===== src/rtl/rhd_pkg.sv =====
// rhd_pkg: command encodings, expectation kinds and sequencer state type
// shared by the RHD headstage sequencers.
package rhd_pkg;

  localparam logic [15:0] CMD_CALIBRATE     = 16'h5500;
  localparam logic [5:0]  INTAN_CHIP_ID_REG = 6'd63;

  // What a returned frame must look like, two frames after its command.
  typedef enum logic [1:0] {
    EXP_NONE = 2'd0,
    EXP_ECHO = 2'd1,
    EXP_ID   = 2'd2
  } exp_kind_e;

  typedef enum logic [1:0] {
    ST_IDLE = 2'd0,
    ST_LOAD = 2'd1,
    ST_TX   = 2'd2,
    ST_WAIT = 2'd3
  } cfg_state_e;

  function automatic logic [15:0] cmd_write(input logic [5:0] addr, input logic [7:0] data);
    return {2'b10, addr, data};
  endfunction

  function automatic logic [15:0] cmd_read(input logic [5:0] addr);
    return {2'b11, addr, 8'd0};
  endfunction

  function automatic logic [15:0] cmd_convert(input logic [5:0] channel);
    return {2'b00, channel, 8'd0};
  endfunction

endpackage


===== src/rtl/rhd_expect_pipe.sv =====
// rhd_expect_pipe: two-deep {kind, value} shift register tracking what the
// RHD chip owes us. The tap is the oldest entry, i.e. the frame issued two
// pushes ago; sampling it in the same cycle as a push yields the entry that
// belongs to the frame now being returned.
module rhd_expect_pipe
  import rhd_pkg::*;
(
  input  logic       clk,
  input  logic       rstn,
  input  logic       clear,
  input  logic       push,
  input  logic [1:0] push_kind,
  input  logic [7:0] push_value,
  output logic [1:0] tap_kind,
  output logic [7:0] tap_value
);

  logic [1:0] kind0_q, kind0_d, kind1_q, kind1_d;
  logic [7:0] val0_q, val0_d, val1_q, val1_d;

  // Next-state: clear empties both slots (clear dominates push), push shifts.
  always_comb begin
    kind0_d = kind0_q;
    kind1_d = kind1_q;
    val0_d  = val0_q;
    val1_d  = val1_q;
    if (clear) begin
      kind0_d = EXP_NONE;
      kind1_d = EXP_NONE;
      val0_d  = 8'd0;
      val1_d  = 8'd0;
    end else if (push) begin
      kind0_d = push_kind;
      val0_d  = push_value;
      kind1_d = kind0_q;
      val1_d  = val0_q;
    end
  end

  // Slot registers, empty after reset.
  always_ff @(posedge clk or negedge rstn) begin
    if (!rstn) begin
      kind0_q <= EXP_NONE;
      kind1_q <= EXP_NONE;
      val0_q  <= 8'd0;
      val1_q  <= 8'd0;
    end else begin
      kind0_q <= kind0_d;
      kind1_q <= kind1_d;
      val0_q  <= val0_d;
      val1_q  <= val1_d;
    end
  end

  assign tap_kind  = kind1_q;
  assign tap_value = val1_q;

endmodule


===== src/rtl/rhd_config_seq.sv =====
// rhd_config_seq: power-up register configuration of one RHD headstage via
// an rhd_spi_master. Writes NUM_REGS table registers, optionally calibrates
// (compile with RHD_CAL_EN), reads back the chip ID and checks every returned
// frame against the chip's two-frame echo.
//
// state   | meaning
// --------+-----------------------------------------------------------
// IDLE    | waiting for cfg_start
// LOAD    | command word registered, wait for SPI master to drop done
// TX      | one-cycle spi_start; capture expectation for returning frame
// WAIT    | wait for spi_done, check spi_rx, advance frame index
module rhd_config_seq
  import rhd_pkg::*;
#(
  parameter int         NUM_REGS       = 18,
  parameter logic [7:0] CHIP_ID_EXPECT = 8'd4,
  parameter int         CAL_DUMMIES    = 9
) (
  input  logic        clk,
  input  logic        rstn,
  input  logic        cfg_start,
  input  logic        cfg_abort,
  output logic        busy,
  output logic        done,
  output logic        error,
  output logic [7:0]  err_index,
  output logic [7:0]  chip_id,
  output logic [5:0]  tbl_addr,
  input  logic [7:0]  tbl_data,
  output logic        spi_start,
  output logic [15:0] spi_data_in,
  input  logic        spi_done,
  input  logic [15:0] spi_rx
);

`ifdef RHD_CAL_EN
  localparam int CAL_FRAMES = CAL_DUMMIES + 1;
`else
  localparam int CAL_FRAMES = 0;
`endif
  localparam int         NUM_FRAMES = NUM_REGS + CAL_FRAMES + 3;
  localparam logic [7:0] REGS_F     = 8'(NUM_REGS);
  localparam logic [7:0] ID_F       = 8'(NUM_REGS + CAL_FRAMES);
  localparam logic [7:0] LAST_F     = 8'(NUM_FRAMES - 1);

  cfg_state_e  state_q, state_d;
  logic [7:0]  f_q, f_d;
  logic        error_q, error_d;
  logic [7:0]  err_index_q, err_index_d;
  logic [7:0]  chip_id_q, chip_id_d;
  logic        spi_start_q, spi_start_d;
  logic [15:0] spi_data_q, spi_data_d;
  logic [1:0]  chk_kind_q, chk_kind_d;
  logic [7:0]  chk_value_q, chk_value_d;

  logic [15:0] frm_cmd;
  logic [1:0]  frm_kind;
  logic [7:0]  frm_value;
  logic        pipe_clear, pipe_push;
  logic [1:0]  tap_kind;
  logic [7:0]  tap_value;
  logic        check_en;
  logic [15:0] rx_expect;
  logic        rx_mismatch;
  logic        done_o;

  // Decode the current frame index into command word and expectation.
  always_comb begin
    frm_cmd   = cmd_read(INTAN_CHIP_ID_REG);
    frm_kind  = EXP_NONE;
    frm_value = 8'd0;
    if (f_q < REGS_F) begin
      frm_cmd   = cmd_write(f_q[5:0], tbl_data);
      frm_kind  = EXP_ECHO;
      frm_value = tbl_data;
    end
`ifdef RHD_CAL_EN
    else if (f_q == REGS_F) begin
      frm_cmd = CMD_CALIBRATE;
    end
`endif
    else if (f_q == ID_F) begin
      frm_kind  = EXP_ID;
      frm_value = CHIP_ID_EXPECT;
    end
  end

  // Required return word for the frame currently being received.
  always_comb begin
    check_en  = 1'b0;
    rx_expect = 16'd0;
    case (chk_kind_q)
      EXP_ECHO: begin
        check_en  = 1'b1;
        rx_expect = {8'hFF, chk_value_q};
      end
      EXP_ID: begin
        check_en  = 1'b1;
        rx_expect = {8'h00, chk_value_q};
      end
      default: ;
    endcase
  end

  assign rx_mismatch = check_en && (spi_rx != rx_expect);

  // Sequencer next-state; abort overrides everything, including a start in IDLE.
  always_comb begin
    state_d     = state_q;
    f_d         = f_q;
    error_d     = error_q;
    err_index_d = err_index_q;
    chip_id_d   = chip_id_q;
    spi_start_d = 1'b0;
    spi_data_d  = spi_data_q;
    chk_kind_d  = chk_kind_q;
    chk_value_d = chk_value_q;
    pipe_clear  = 1'b0;
    pipe_push   = 1'b0;
    done_o      = 1'b0;

    case (state_q)
      ST_IDLE: begin
        if (cfg_start) begin
          state_d     = ST_LOAD;
          f_d         = 8'd0;
          error_d     = 1'b0;
          err_index_d = 8'd0;
          pipe_clear  = 1'b1;
        end
      end
      ST_LOAD: begin
        spi_data_d = frm_cmd;
        if (!spi_done) begin
          state_d     = ST_TX;
          spi_start_d = 1'b1;
        end
      end
      ST_TX: begin
        chk_kind_d  = tap_kind;
        chk_value_d = tap_value;
        pipe_push   = 1'b1;
        state_d     = ST_WAIT;
      end
      ST_WAIT: begin
        if (spi_done) begin
          if (chk_kind_q == EXP_ID) begin
            chip_id_d = spi_rx[7:0];
          end
          if (rx_mismatch && !error_q) begin
            error_d     = 1'b1;
            err_index_d = f_q - 8'd2;
          end
          if (f_q == LAST_F) begin
            state_d    = ST_IDLE;
            done_o     = 1'b1;
            pipe_clear = 1'b1;
          end else begin
            f_d     = f_q + 8'd1;
            state_d = ST_LOAD;
          end
        end
      end
      default: state_d = ST_IDLE;
    endcase

    if (cfg_abort) begin
      state_d     = ST_IDLE;
      f_d         = f_q;
      error_d     = error_q;
      err_index_d = err_index_q;
      chip_id_d   = chip_id_q;
      spi_start_d = 1'b0;
      pipe_clear  = 1'b1;
      pipe_push   = 1'b0;
      done_o      = 1'b0;
    end
  end

  // Sequencer registers.
  always_ff @(posedge clk or negedge rstn) begin
    if (!rstn) begin
      state_q     <= ST_IDLE;
      f_q         <= 8'd0;
      error_q     <= 1'b0;
      err_index_q <= 8'd0;
      chip_id_q   <= 8'd0;
      spi_start_q <= 1'b0;
      spi_data_q  <= 16'd0;
      chk_kind_q  <= EXP_NONE;
      chk_value_q <= 8'd0;
    end else begin
      state_q     <= state_d;
      f_q         <= f_d;
      error_q     <= error_d;
      err_index_q <= err_index_d;
      chip_id_q   <= chip_id_d;
      spi_start_q <= spi_start_d;
      spi_data_q  <= spi_data_d;
      chk_kind_q  <= chk_kind_d;
      chk_value_q <= chk_value_d;
    end
  end

  rhd_expect_pipe u_expect_pipe (
    .clk        (clk),
    .rstn       (rstn),
    .clear      (pipe_clear),
    .push       (pipe_push),
    .push_kind  (frm_kind),
    .push_value (frm_value),
    .tap_kind   (tap_kind),
    .tap_value  (tap_value)
  );

  assign busy        = (state_q != ST_IDLE);
  assign done        = done_o;
  assign error       = error_q;
  assign err_index   = err_index_q;
  assign chip_id     = chip_id_q;
  assign spi_start   = spi_start_q;
  assign spi_data_in = spi_data_q;
  assign tbl_addr    = ((state_q != ST_IDLE) && (f_q < REGS_F)) ? f_q[5:0] : 6'd0;

endmodule


===== config.mk =====
export PLATFORM = asap7
export DESIGN_NAME = rhd_config_seq
export DESIGN_NICKNAME = d
export VERILOG_FILES = /design/src/rtl/rhd_pkg.sv /design/src/rtl/rhd_expect_pipe.sv /design/src/rtl/rhd_config_seq.sv
export SDC_FILE = /design/constraint.sdc
export NUM_CORES = 1
export LEC_CHECK = 0
export ABC_AREA = 0
export BUFFER_PORTS_ARGS = -buffer_cell BUFx2_ASAP7_75t_R
export CORE_ASPECT_RATIO = 1.1
export CORE_MARGIN = 1
export CORE_UTILIZATION = 46
export CORNER = TC
export DETAILED_ROUTE_END_ITERATION = 12
export GPL_ROUTABILITY_DRIVEN = 0
export PLACE_DENSITY = 0.69
export SLEW_MARGIN = 20
export SYNTH_ARGS = -nofsm -noshare
export SYNTH_HDL_FRONTEND = slang
export SYNTH_SLANG_ARGS = --single-unit

===== constraint.sdc =====
# times in ps, capacitances in fF
create_clock -name clk -period 510 [get_ports clk]
set_input_delay 25.5 -clock clk [delete_from_list [all_inputs] [get_ports clk]]
set_output_delay 25.5 -clock clk [all_outputs]
set_load 2 [all_outputs]

Word level (Yosys, flattened, before mapping)
Index checks and enable logic that the tools add are counted.
{"block": "classes", "addsub": 2, "n_lt_le_gt_ge": 1, "eq_ne": 15, "mux": 45, "bitwise": 1, "reduce_logical": 13}
{"cell": "2-to-1 mux 8 bit", "count": 10}
{"cell": "one-hot mux 16 bit (2 select lines)", "count": 1}
{"cell": "one-hot mux 8 bit (2 select lines)", "count": 2}
{"cell": "2-to-1 mux 2 bit", "count": 10}
{"cell": "equality test 8 x 5 -> 1 bit (second input constant)", "count": 2}
{"cell": "2-to-1 mux 1 bit", "count": 16}
{"cell": "!= test 16 bit", "count": 1}
{"cell": "2-to-1 mux 15 bit", "count": 1}
{"cell": "AND reduction 5 bit", "count": 2}
{"cell": "!= test 3 bit (second input constant)", "count": 3}
{"cell": "adder 8 x 1 -> 8 bit (second input constant)", "count": 1}
{"cell": "< comparator 8 x 5 -> 1 bit (second input constant)", "count": 1}
{"cell": "!= test 2 bit (second input constant)", "count": 4}
{"cell": "one-hot mux 2 bit (4 select lines)", "count": 1}
{"cell": "subtractor 8 x 2 -> 8 bit (second input constant)", "count": 1}
{"cell": "equality test 2 bit (second input constant)", "count": 3}
{"cell": "2-to-1 mux 6 bit", "count": 1}
{"cell": "nonzero test 2 bit", "count": 3}
{"cell": "equality test 2 x 1 -> 1 bit (second input constant)", "count": 2}
{"cell": "one-hot mux 1 bit (2 select lines)", "count": 2}
{"cell": "AND reduction 4 bit", "count": 1}
{"cell": "logical AND 1 bit", "count": 3}
{"cell": "2-to-1 mux 3 bit", "count": 1}
{"cell": "AND reduction 3 bit", "count": 1}
{"cell": "other kinds (4)", "count": 4}
{"block": "totals", "reg_bits": 74, "inputBits": 29, "out_inout_bits": 42}

Logic depth before layout (Yosys ltp)
Gate-level depths: netlist (run 1).
{"block": "depth", "ltp_word": 8, "ltp_mapped": 9}

Cells and area by module
From an unflattened synthesis (run 1), not the netlist that was laid out.
{"block": "unflattened", "cells_unflattened": 413, "hier_area_um2": 57.853}
{"mod": "rhd_config_seq", "n_inst": 1, "cells_per_inst": 325, "area_each_um2": 44.367}
{"mod": "rhd_expect_pipe", "n_inst": 1, "cells_per_inst": 88, "area_each_um2": 13.486}

Worst setup path after synthesis (run 1)
OpenSTA, ideal clock, no wires.
{"block": "synth_timing", "path_type": "reg2reg", "start": "register state_q[0]", "end": "register f_q[7]", "setup_time_ps": 18.8, "t_arrival_ps": 315.7, "slack_ps": 175.5, "path_stages_with_launch": 8, "n_path_buf": 0, "path_cell_list": "DFFASRHQNx1 -> AND3x1 -> AOI21x1 -> OR3x1 -> OR5x1 -> OR3x1 -> XOR2x2 -> AND2x2"}
{"block": "synth_via", "elab_chain_len": 3, "word_cells_on_any_way": 8, "cone_classes": "4 x eq/ne; 1 x mux; 3 x reduce/logical"}
{"item": "from (decl)", "line": "rhd_config_seq.sv:46", "source": "cfg_state_e state_q, state_d;"}
{"item": "from (signal assigned)", "line": "rhd_config_seq.sv:193", "source": "state_q <= state_d;"}
{"item": "equality test 2 bit / zero test 2 bit (equally long branches)", "line": "rhd_config_seq.sv:122", "source": "case (state_q)"}
{"item": "!= test 2 bit (no source line) / nonzero test 2 bit (equally long branches)"}
{"item": "AND reduction 5 bit (no source line)"}
{"item": "to (signal assigned)", "line": "rhd_config_seq.sv:184", "source": "f_q <= 8'd0;"}
{"item": "to (signal assigned)", "line": "rhd_config_seq.sv:194", "source": "f_q <= f_d;"}
{"item": "to (decl)", "line": "rhd_config_seq.sv:47", "source": "logic [7:0] f_q, f_d;"}
Several ways; a longest one is shown, not always the timed one.
A chain may end at the register's enable or synchronous reset.

Worst setup path after layout (run 1)
{"block": "layout_timing", "start": "register state_q[1]", "end": "register f_q[7]"}
The elaborated chain is that of the path after synthesis.

==> results of run 1 <==
-- worst max-delay path by stage --
| stage | from | endpoint | slack [ps] | cells past startpoint |
|---|---|---|---|---|
| finish | state_q[1] | f_q[7] | 97 | 7 |
| global route | state_q[1] | f_q[7] | 85 | 7 |
| CTS | state_q[1] | f_q[7] | 101 | 7 |
| detailed placement | state_q[1] | f_q[7] | 106 | 7 |
| global placement | state_q[1] | f_q[7] | 115 | 7 |
| floorplan | state_q[0] | f_q[7] | 175 | 7 |
-- stage by stage --
step / util (%) / hold slack, ps / power, mW / worst slack, ps / std cells
after detailed placement: 54.5 / 50.4 / 0.393 / 106 / 578
after global placement: 54.5 / 50.3 / 0.390 / 115 / 578
final: 57.6 / 2.16 / 0.522 / 97.0 / 616
after CTS: 57.6 / 0.708 / 0.524 / 101 / 616
after floorplan: - / 4.34 / 0.350 / 175 / 445
after global routing: 57.6 / 0.256 / 0.541 / 84.8 / 616
-- per-layer routing --
metal	up-vias	share of wire [%]	global-route usage [%]
M3	213	51	16.2
M2	2124	35	16.3
M7	-	0	0
M6	0	0	0
M5	0	4.0	2.50
M1	1485	-	-
M4	61	9.5	2.77
-- cell usage after synthesis --
cell type	number	area share (%)
AO32x1	8	1.7
AND4x1	8	1.5
OR4x1	6	1.1
AOI21x1	13	2.8
BUFx2	20	2.7
TIEHIx1	1	0.080
INVx1	67	5.4
XNOR2x1	1	0.32
AO22x1	8	1.9
OR5x2	1	0.24
BUFx6f	1	0.27
XNOR2x2	9	2.6
OR5x1	2	0.43
DFFASRHQNx1	73	51
OR3x1	17	2.7
OR2x2	2	0.32
NOR3x1	2	0.59
AND3x1	22	3.5
OA21x2	16	3.0
OA211x2	18	3.8
AO21x2	7	1.3
XOR2x2	5	1.5
NOR2x2	1	0.27
NOR2x1	10	1.6
AOI211x1	1	0.32
OAI21x1	2	0.43
AO21x1	14	2.2
NAND2x1	21	3.4
AND4x2	1	0.21
TIELOx1	1	0.080
AOI22x1	4	1.1
AND2x2	10	1.6
OA22x2	1	0.27
-- logic make-up (layout without fill, tap and decap cells) --
family	count (synthesis)	after routing	synth area share, %
AOI/OAI and AO/OA	92	92	18.9
other	2	74	0.160
and+or+nand+nor	103	103	17.5
DFF	73	73	50.7
buffers and inverters	88	175	8.31
xor gates and xnor gates	15	15	4.43
-- layout make-up --
cell class / instances / share of cell area (%)
inverter: 67 / 4.35
timing repair buffer: 92 / 9.98
clock inverter: 2 / 0.260
tie: 74 / 4.81
sequential: 73 / 41.1
clock buffer: 14 / 2.79
tap: 84 / 3.64
multi-input combinational: 210 / 33.1
-- state kept, by name, indices dropped and copies added, names as in the netlist --
| name | count |
|---|---|
| spi_data_in | 15 |
| chip_id | 8 |
| chk_value_q | 8 |
| err_index | 8 |
| f_q | 8 |
| u_expect_pipe.tap_value | 8 |
| u_expect_pipe.val0_q | 8 |
| chk_kind_q | 2 |
| state_q | 2 |
| u_expect_pipe.kind0_q | 2 |
| u_expect_pipe.tap_kind | 2 |
| error | 1 |
| spi_start | 1 |
-- report_power, final --
group          internal (mW)  switching, mW  leakage, nW
combinational         0.0897         0.0960         31.6
clock                 0.0710         0.0586         2.68
sequential             0.175         0.0311         11.6
-- worst min-delay path: stages --
cell and delay (ps):
BUFx2 18, AOI21x1 11, OA22x2 18, NOR2x1 8
==> impl_metrics.yaml, run 1 <==
placed_design:
  hpwl_microns: 758
  io_buffers: 69
  postPlaceCellArea_sq_um: 63.7
critical_path:
  slowest_stage: "DFFASRHQNx1"
  crit_top_cell: "OR3x1"
  worstPathArrival_ps: 459
  start_kind: "register"
  crit_family: "simple AND/OR/NAND/NOR gates"
  cp_max_fo: 14
  path_buf_inv: 0
  r2r_end: "f_q[7]"
  ff2ff_setup_slack_ps: 97
  r2r_start: "state_q[1]"
  r2r_cells: 7
  critPathRequiredTime_ps: 556
  end_kind: "register"
  worstPathCellList: "NOR2x1 -> AOI21x1 -> OR3x1 -> OR5x1 -> OR3x1 -> XOR2x2 -> AND2x2"
  path_class: "reg -> reg"
  critPathMaxStageDelay_ps: 105
detailed_routing:
  m2_length_microns: 361
  ant_nets: 0
  vias: 3883
  wirelength_mm: 1.02
  drt_first_pass_iters: 4
  viasPerCell: 6.30
  post_drt_wl_per_cell_microns: 1.66
  first_iter_violations: 116
  wl_m3_microns: 520
  drc: 0
  dr_wl_m4_microns: 97
sta:
  finalMaxSlewViolations: 0
  setup_tns_ps: 0
  finalCriticalPeriod_ps: 413
  setup_viol: 0
  fin_crit_sh_pct: 81.0
  fin_worst_skew_ps: 3.91
  worstMarginPinSlew_ps: 223
  hold_viol: 0
  max_slew_margin_pct: 30.2
  fmax_mhz: 2420
  rsz0062_at_grt: "false"
min_path:
  min_path_cells: 4
  hold_end: "state_q[0]"
  hold_class: "in -> reg"
  hp-start: "cfg_start"
layout:
  antenna_cells: 0
  syn_to_final_growth_pct: 23.4
  regArea_sq_um: 27.7
  final_area_sq_um: 67.3
  drive_above_1_share_pct: 33.6
  final_cell_mix: "BUFx2, DFFASRHQNx1, TIEHIx1"
  multi_input_area_sq_um: 22.3
  nets: 556
  fillCellCount: 636
  final_common_cell: "BUFx2"
die:
  dieWidth_microns: 12.4
  fp.dieH_microns: 13.4
  die-area_sq_um: 166
  ios: 71
  placementRows: 42
  start_util_pct: 46.7
  fp.coreArea_sq_um: 117
clock_tree:
  cts_root_buf: "BUFx4"
  clock_sinks: 73
  clock_path_buffers: 2
  cts_resized: 0
  cts_buffers: 9
  postCtsSetupRepairBufs: 0
  clock_latency_ps: 62
  h-tree-depth: 3
  postCtsHoldBufs: 22
  tritoncts: "built"
  path_clk_slew_ps: 23
run_status:
  outcome: "complete, no violations"
logic_synthesis:
  seq_area_frac_synth_pct: 50.7
  syn-cell-area_sq_um: 54.6
  netlist_instances: 373
  synth.ff_latch_count: 73
  synth_cell_types: 33
  ys.warnings.count: 1
  avgSynthCellArea_sq_um: 0.146
grt:
  grt_max_degree: 46
  grt_pass1_vias: 3771
  grt-ovfl-total: 0
  grt_usage_pct: 7.73
  grt_pass1_wl_mm: 1.68
job:
  maxCapViolCount: 0
pwr:
  p_leak_nw: 45.9
  p_per_area_nw_per_um2: 7750
  worst_ir_drop_vdd_mv: 3.33
Note: power is estimated with default switching activity, not from simulation.
==> run 2: changes to the inputs <==
--- a/config.mk
+++ b/config.mk
@@ -5,7 +5,7 @@
 export SDC_FILE = /design/constraint.sdc
 export NUM_CORES = 1
 export LEC_CHECK = 0
-export ABC_AREA = 0
+export ABC_AREA = 1
 export BUFFER_PORTS_ARGS = -buffer_cell BUFx2_ASAP7_75t_R
 export CORE_ASPECT_RATIO = 1.1
 export CORE_MARGIN = 1
@@ -13,7 +13,7 @@
 export CORNER = TC
 export DETAILED_ROUTE_END_ITERATION = 12
 export GPL_ROUTABILITY_DRIVEN = 0
-export PLACE_DENSITY = 0.69
+export PLACE_DENSITY = 0.68
 export SLEW_MARGIN = 20
 export SYNTH_ARGS = -nofsm -noshare
 export SYNTH_HDL_FRONTEND = slang
==> constraint.sdc (replaced) <==
# times in ps, capacitances in fF
create_clock -name clk -period 430 [get_ports clk]
set_input_delay 21.5 -clock clk [delete_from_list [all_inputs] [get_ports clk]]
set_output_delay 21.5 -clock clk [all_outputs]
set_load 2 [all_outputs]
==> run 2 against run 1 <==
Net effect: wire length grew 3.8%; fmax rose by 14%; worst setup slack worse by 30 ps; clock power increased by 8%; non-clock buffer count rose by 15; utilization fell by 0.23 points; clock skew rose by 0.10 ps; highest routed layer unchanged.
==> impl_metrics.yaml, run 2 <==
clock_tree:
  clock_path_buffers: 2
  tritoncts: "built"
  clock_sinks: 73
  path_clk_slew_ps: 23
  postCtsHoldBufs: 31
  h-tree-depth: 3
  clock_latency_ps: 63
  cts_resized: 0
  postCtsSetupRepairBufs: 0
  cts_buffers: 9
  cts_root_buf: "BUFx4"
logic_synthesis:
  synth.ff_latch_count: 73
  avgSynthCellArea_sq_um: 0.140
  synth_most_common_cell: "DFFASRHQNx1"
  netlist_top_cells_area: "DFFASRHQNx1, NOR2x1, NAND2x1"
  ys.warnings.count: 1
  synth_top_cell_area_share_pct: 46.2
  synthArstFlopShare_pct: 100
  ys.flop_type: "DFFASRHQNx1"
  seq_area_frac_synth_pct: 46.2
  yosysTopAreaCell: "DFFASRHQNx1"
  synth_cell_types: 37
  syn-cell-area_sq_um: 59.9
  synth_common_cells: "DFFASRHQNx1, INVx1, NOR2x1, NAND2x1, AO21x1"
  netlist_instances: 428
layout:
  antenna_cells: 0
  nets: 631
  fillCellCount: 742
  regArea_sq_um: 27.7
  final_area_sq_um: 73.9
  final_util_pct: 57.3
  syn_to_final_growth_pct: 23.4
  final_common_cell: "BUFx2"
  multi_input_area_sq_um: 27.5
  largest_reg_flops: 15
  final_cell_mix: "BUFx2, DFFASRHQNx1, TIEHIx1"
  drive_above_1_share_pct: 26.0
job:
  maxCapViolCount: 0
critical_path:
  end_kind: "register"
  path_class: "reg -> reg"
  worstPathArrival_ps: 408
  r2r_cells: 9
  cp_max_fo: 7
  ff2ff_setup_slack_ps: 67
  worstPathCellList: "INVx3 -> NOR2x1 -> OR3x1 -> NOR2x2 -> AND2x4 -> INVx2 -> OR2x2 -> OA21x2 -> NOR2x1"
  crit_top_cell: "NOR2x1"
  slowest_stage: "DFFASRHQNx1"
  critPathMaxStageDelay_ps: 97
  path_buf_inv: 2
  r2r_start: "state_q[1]"
  crit_family: "simple AND/OR/NAND/NOR gates"
  critPathRequiredTime_ps: 476
  start_kind: "register"
  r2r_end: "f_q[4]"
min_path:
  hold_class: "in -> async"
die:
  fp.dieH_microns: 14.0
  fp.coreArea_sq_um: 129
  placementRows: 44
  start_util_pct: 46.5
  die-area_sq_um: 180
  ios: 71
  dieWidth_microns: 12.9
detailed_routing:
  post_drt_wl_per_cell_microns: 1.52
  first_iter_violations: 71
  drc: 0
  viasPerCell: 5.85
  wirelength_mm: 1.06
  drt_first_pass_iters: 3
  ant_nets: 0
  vias: 4064
sta:
  rsz0062_at_grt: "false"
  fmax_mhz: 2760
  fin_crit_sh_pct: 84.3
  finalMaxSlewViolations: 0
  worst_slack_ps: 67.4
  finalCriticalPeriod_ps: 363
  setup_tns_ps: 0
  fin_worst_skew_ps: 4.01
  hold_viol: 0
  worstMarginPinSlew_ps: 246
  setup_viol: 0
  max_slew_margin_pct: 23.2
grt:
  grt_max_degree: 74
  grt_pass1_wl_mm: 1.78
  grt-ovfl-total: 0
  grt_pass1_vias: 3900
  grt_usage_pct: 7.52
placed_design:
  postPlaceCellArea_sq_um: 69.7
  pre_cts_slack_ps: 70.7
  hpwl_microns: 791
  io_buffers: 69
pwr:
  p_per_area_nw_per_um2: 9140
  p_leak_nw: 50.0
  worst_ir_drop_vdd_mv: 3.33
run_status:
  outcome: "complete, no violations"
run 2: per-layer routing:
metal  wire [microns]  global-route usage, %  vias up
M7                  0                      0        -
M3                496                   14.4      184
M6                  0                      0        0
M1                  -                      -     1635
M2                428                   17.2     2210
M5                 32                   2.33        0
M4                101                   2.99       35
run 2: area by class of cell:
| cell class | instances | area share (%) |
|---|---|---|
| Sequential cell | 73 | 37.4 |
| Tie cell | 74 | 4.38 |
| Clock buffer | 13 | 2.09 |
| Inverter | 70 | 4.46 |
| Clock inverter | 3 | 0.355 |
| Tap cell | 88 | 3.47 |
| Timing Repair Buffer | 107 | 10.6 |
| Multi-Input combinational cell | 267 | 37.2 |
run 2: logic make-up (layout without fill, tap and decap cells):
| kind of cell | after synthesis | after routing | synth area share (%) |
|---|---|---|---|
| compound gates | 100 | 100 | 18.1 |
| xor+xnor | 8 | 8 | 2.19 |
| buf+inv | 86 | 193 | 7.79 |
| simple gates | 159 | 159 | 25.6 |
| other cells | 2 | 74 | 0.146 |
| flops | 73 | 73 | 46.2 |
run 2: worst max-delay path by stage:
stage,from,end,slack (ps),cells past startpoint
after floorplan,chk_kind_q[0],error,106,9
final,state_q[1],f_q[4],67,9
after global placement,state_q[1],err_index[0],74,8
after detailed placement,state_q[1],err_index[3],71,8
after CTS,state_q[1],f_q[4],71,9
after global routing,state_q[1],err_index[3],58,8
run 2: stage by stage:
| step | hold WS (ps) | cells | total power [mW] |
|---|---|---|---|
| 6_report | 1.15 | 695 | 0.676 |
| 5_1_grt | 6.45 | 695 | 0.705 |
| 3_5_place_dp | 46.8 | 646 | 0.537 |
| 4_1_cts | 0.0800 | 693 | 0.681 |
| 3_3_place_gp | 46.6 | 646 | 0.535 |
| 2_1_floorplan | 0.337 | 500 | 0.476 |
run 2: power by group:
| part | switching, mW | leakage [nW] | internal, mW | total [mW] |
|---|---|---|---|---|
| Combinational | 0.187 | 36.3 | 0.109 | 0.296 |
| Clock | 0.0714 | 2.23 | 0.0682 | 0.140 |
| Sequential | 0.0290 | 11.5 | 0.211 | 0.240 |
| Total | 0.287 | 50.0 | 0.389 | 0.676 |
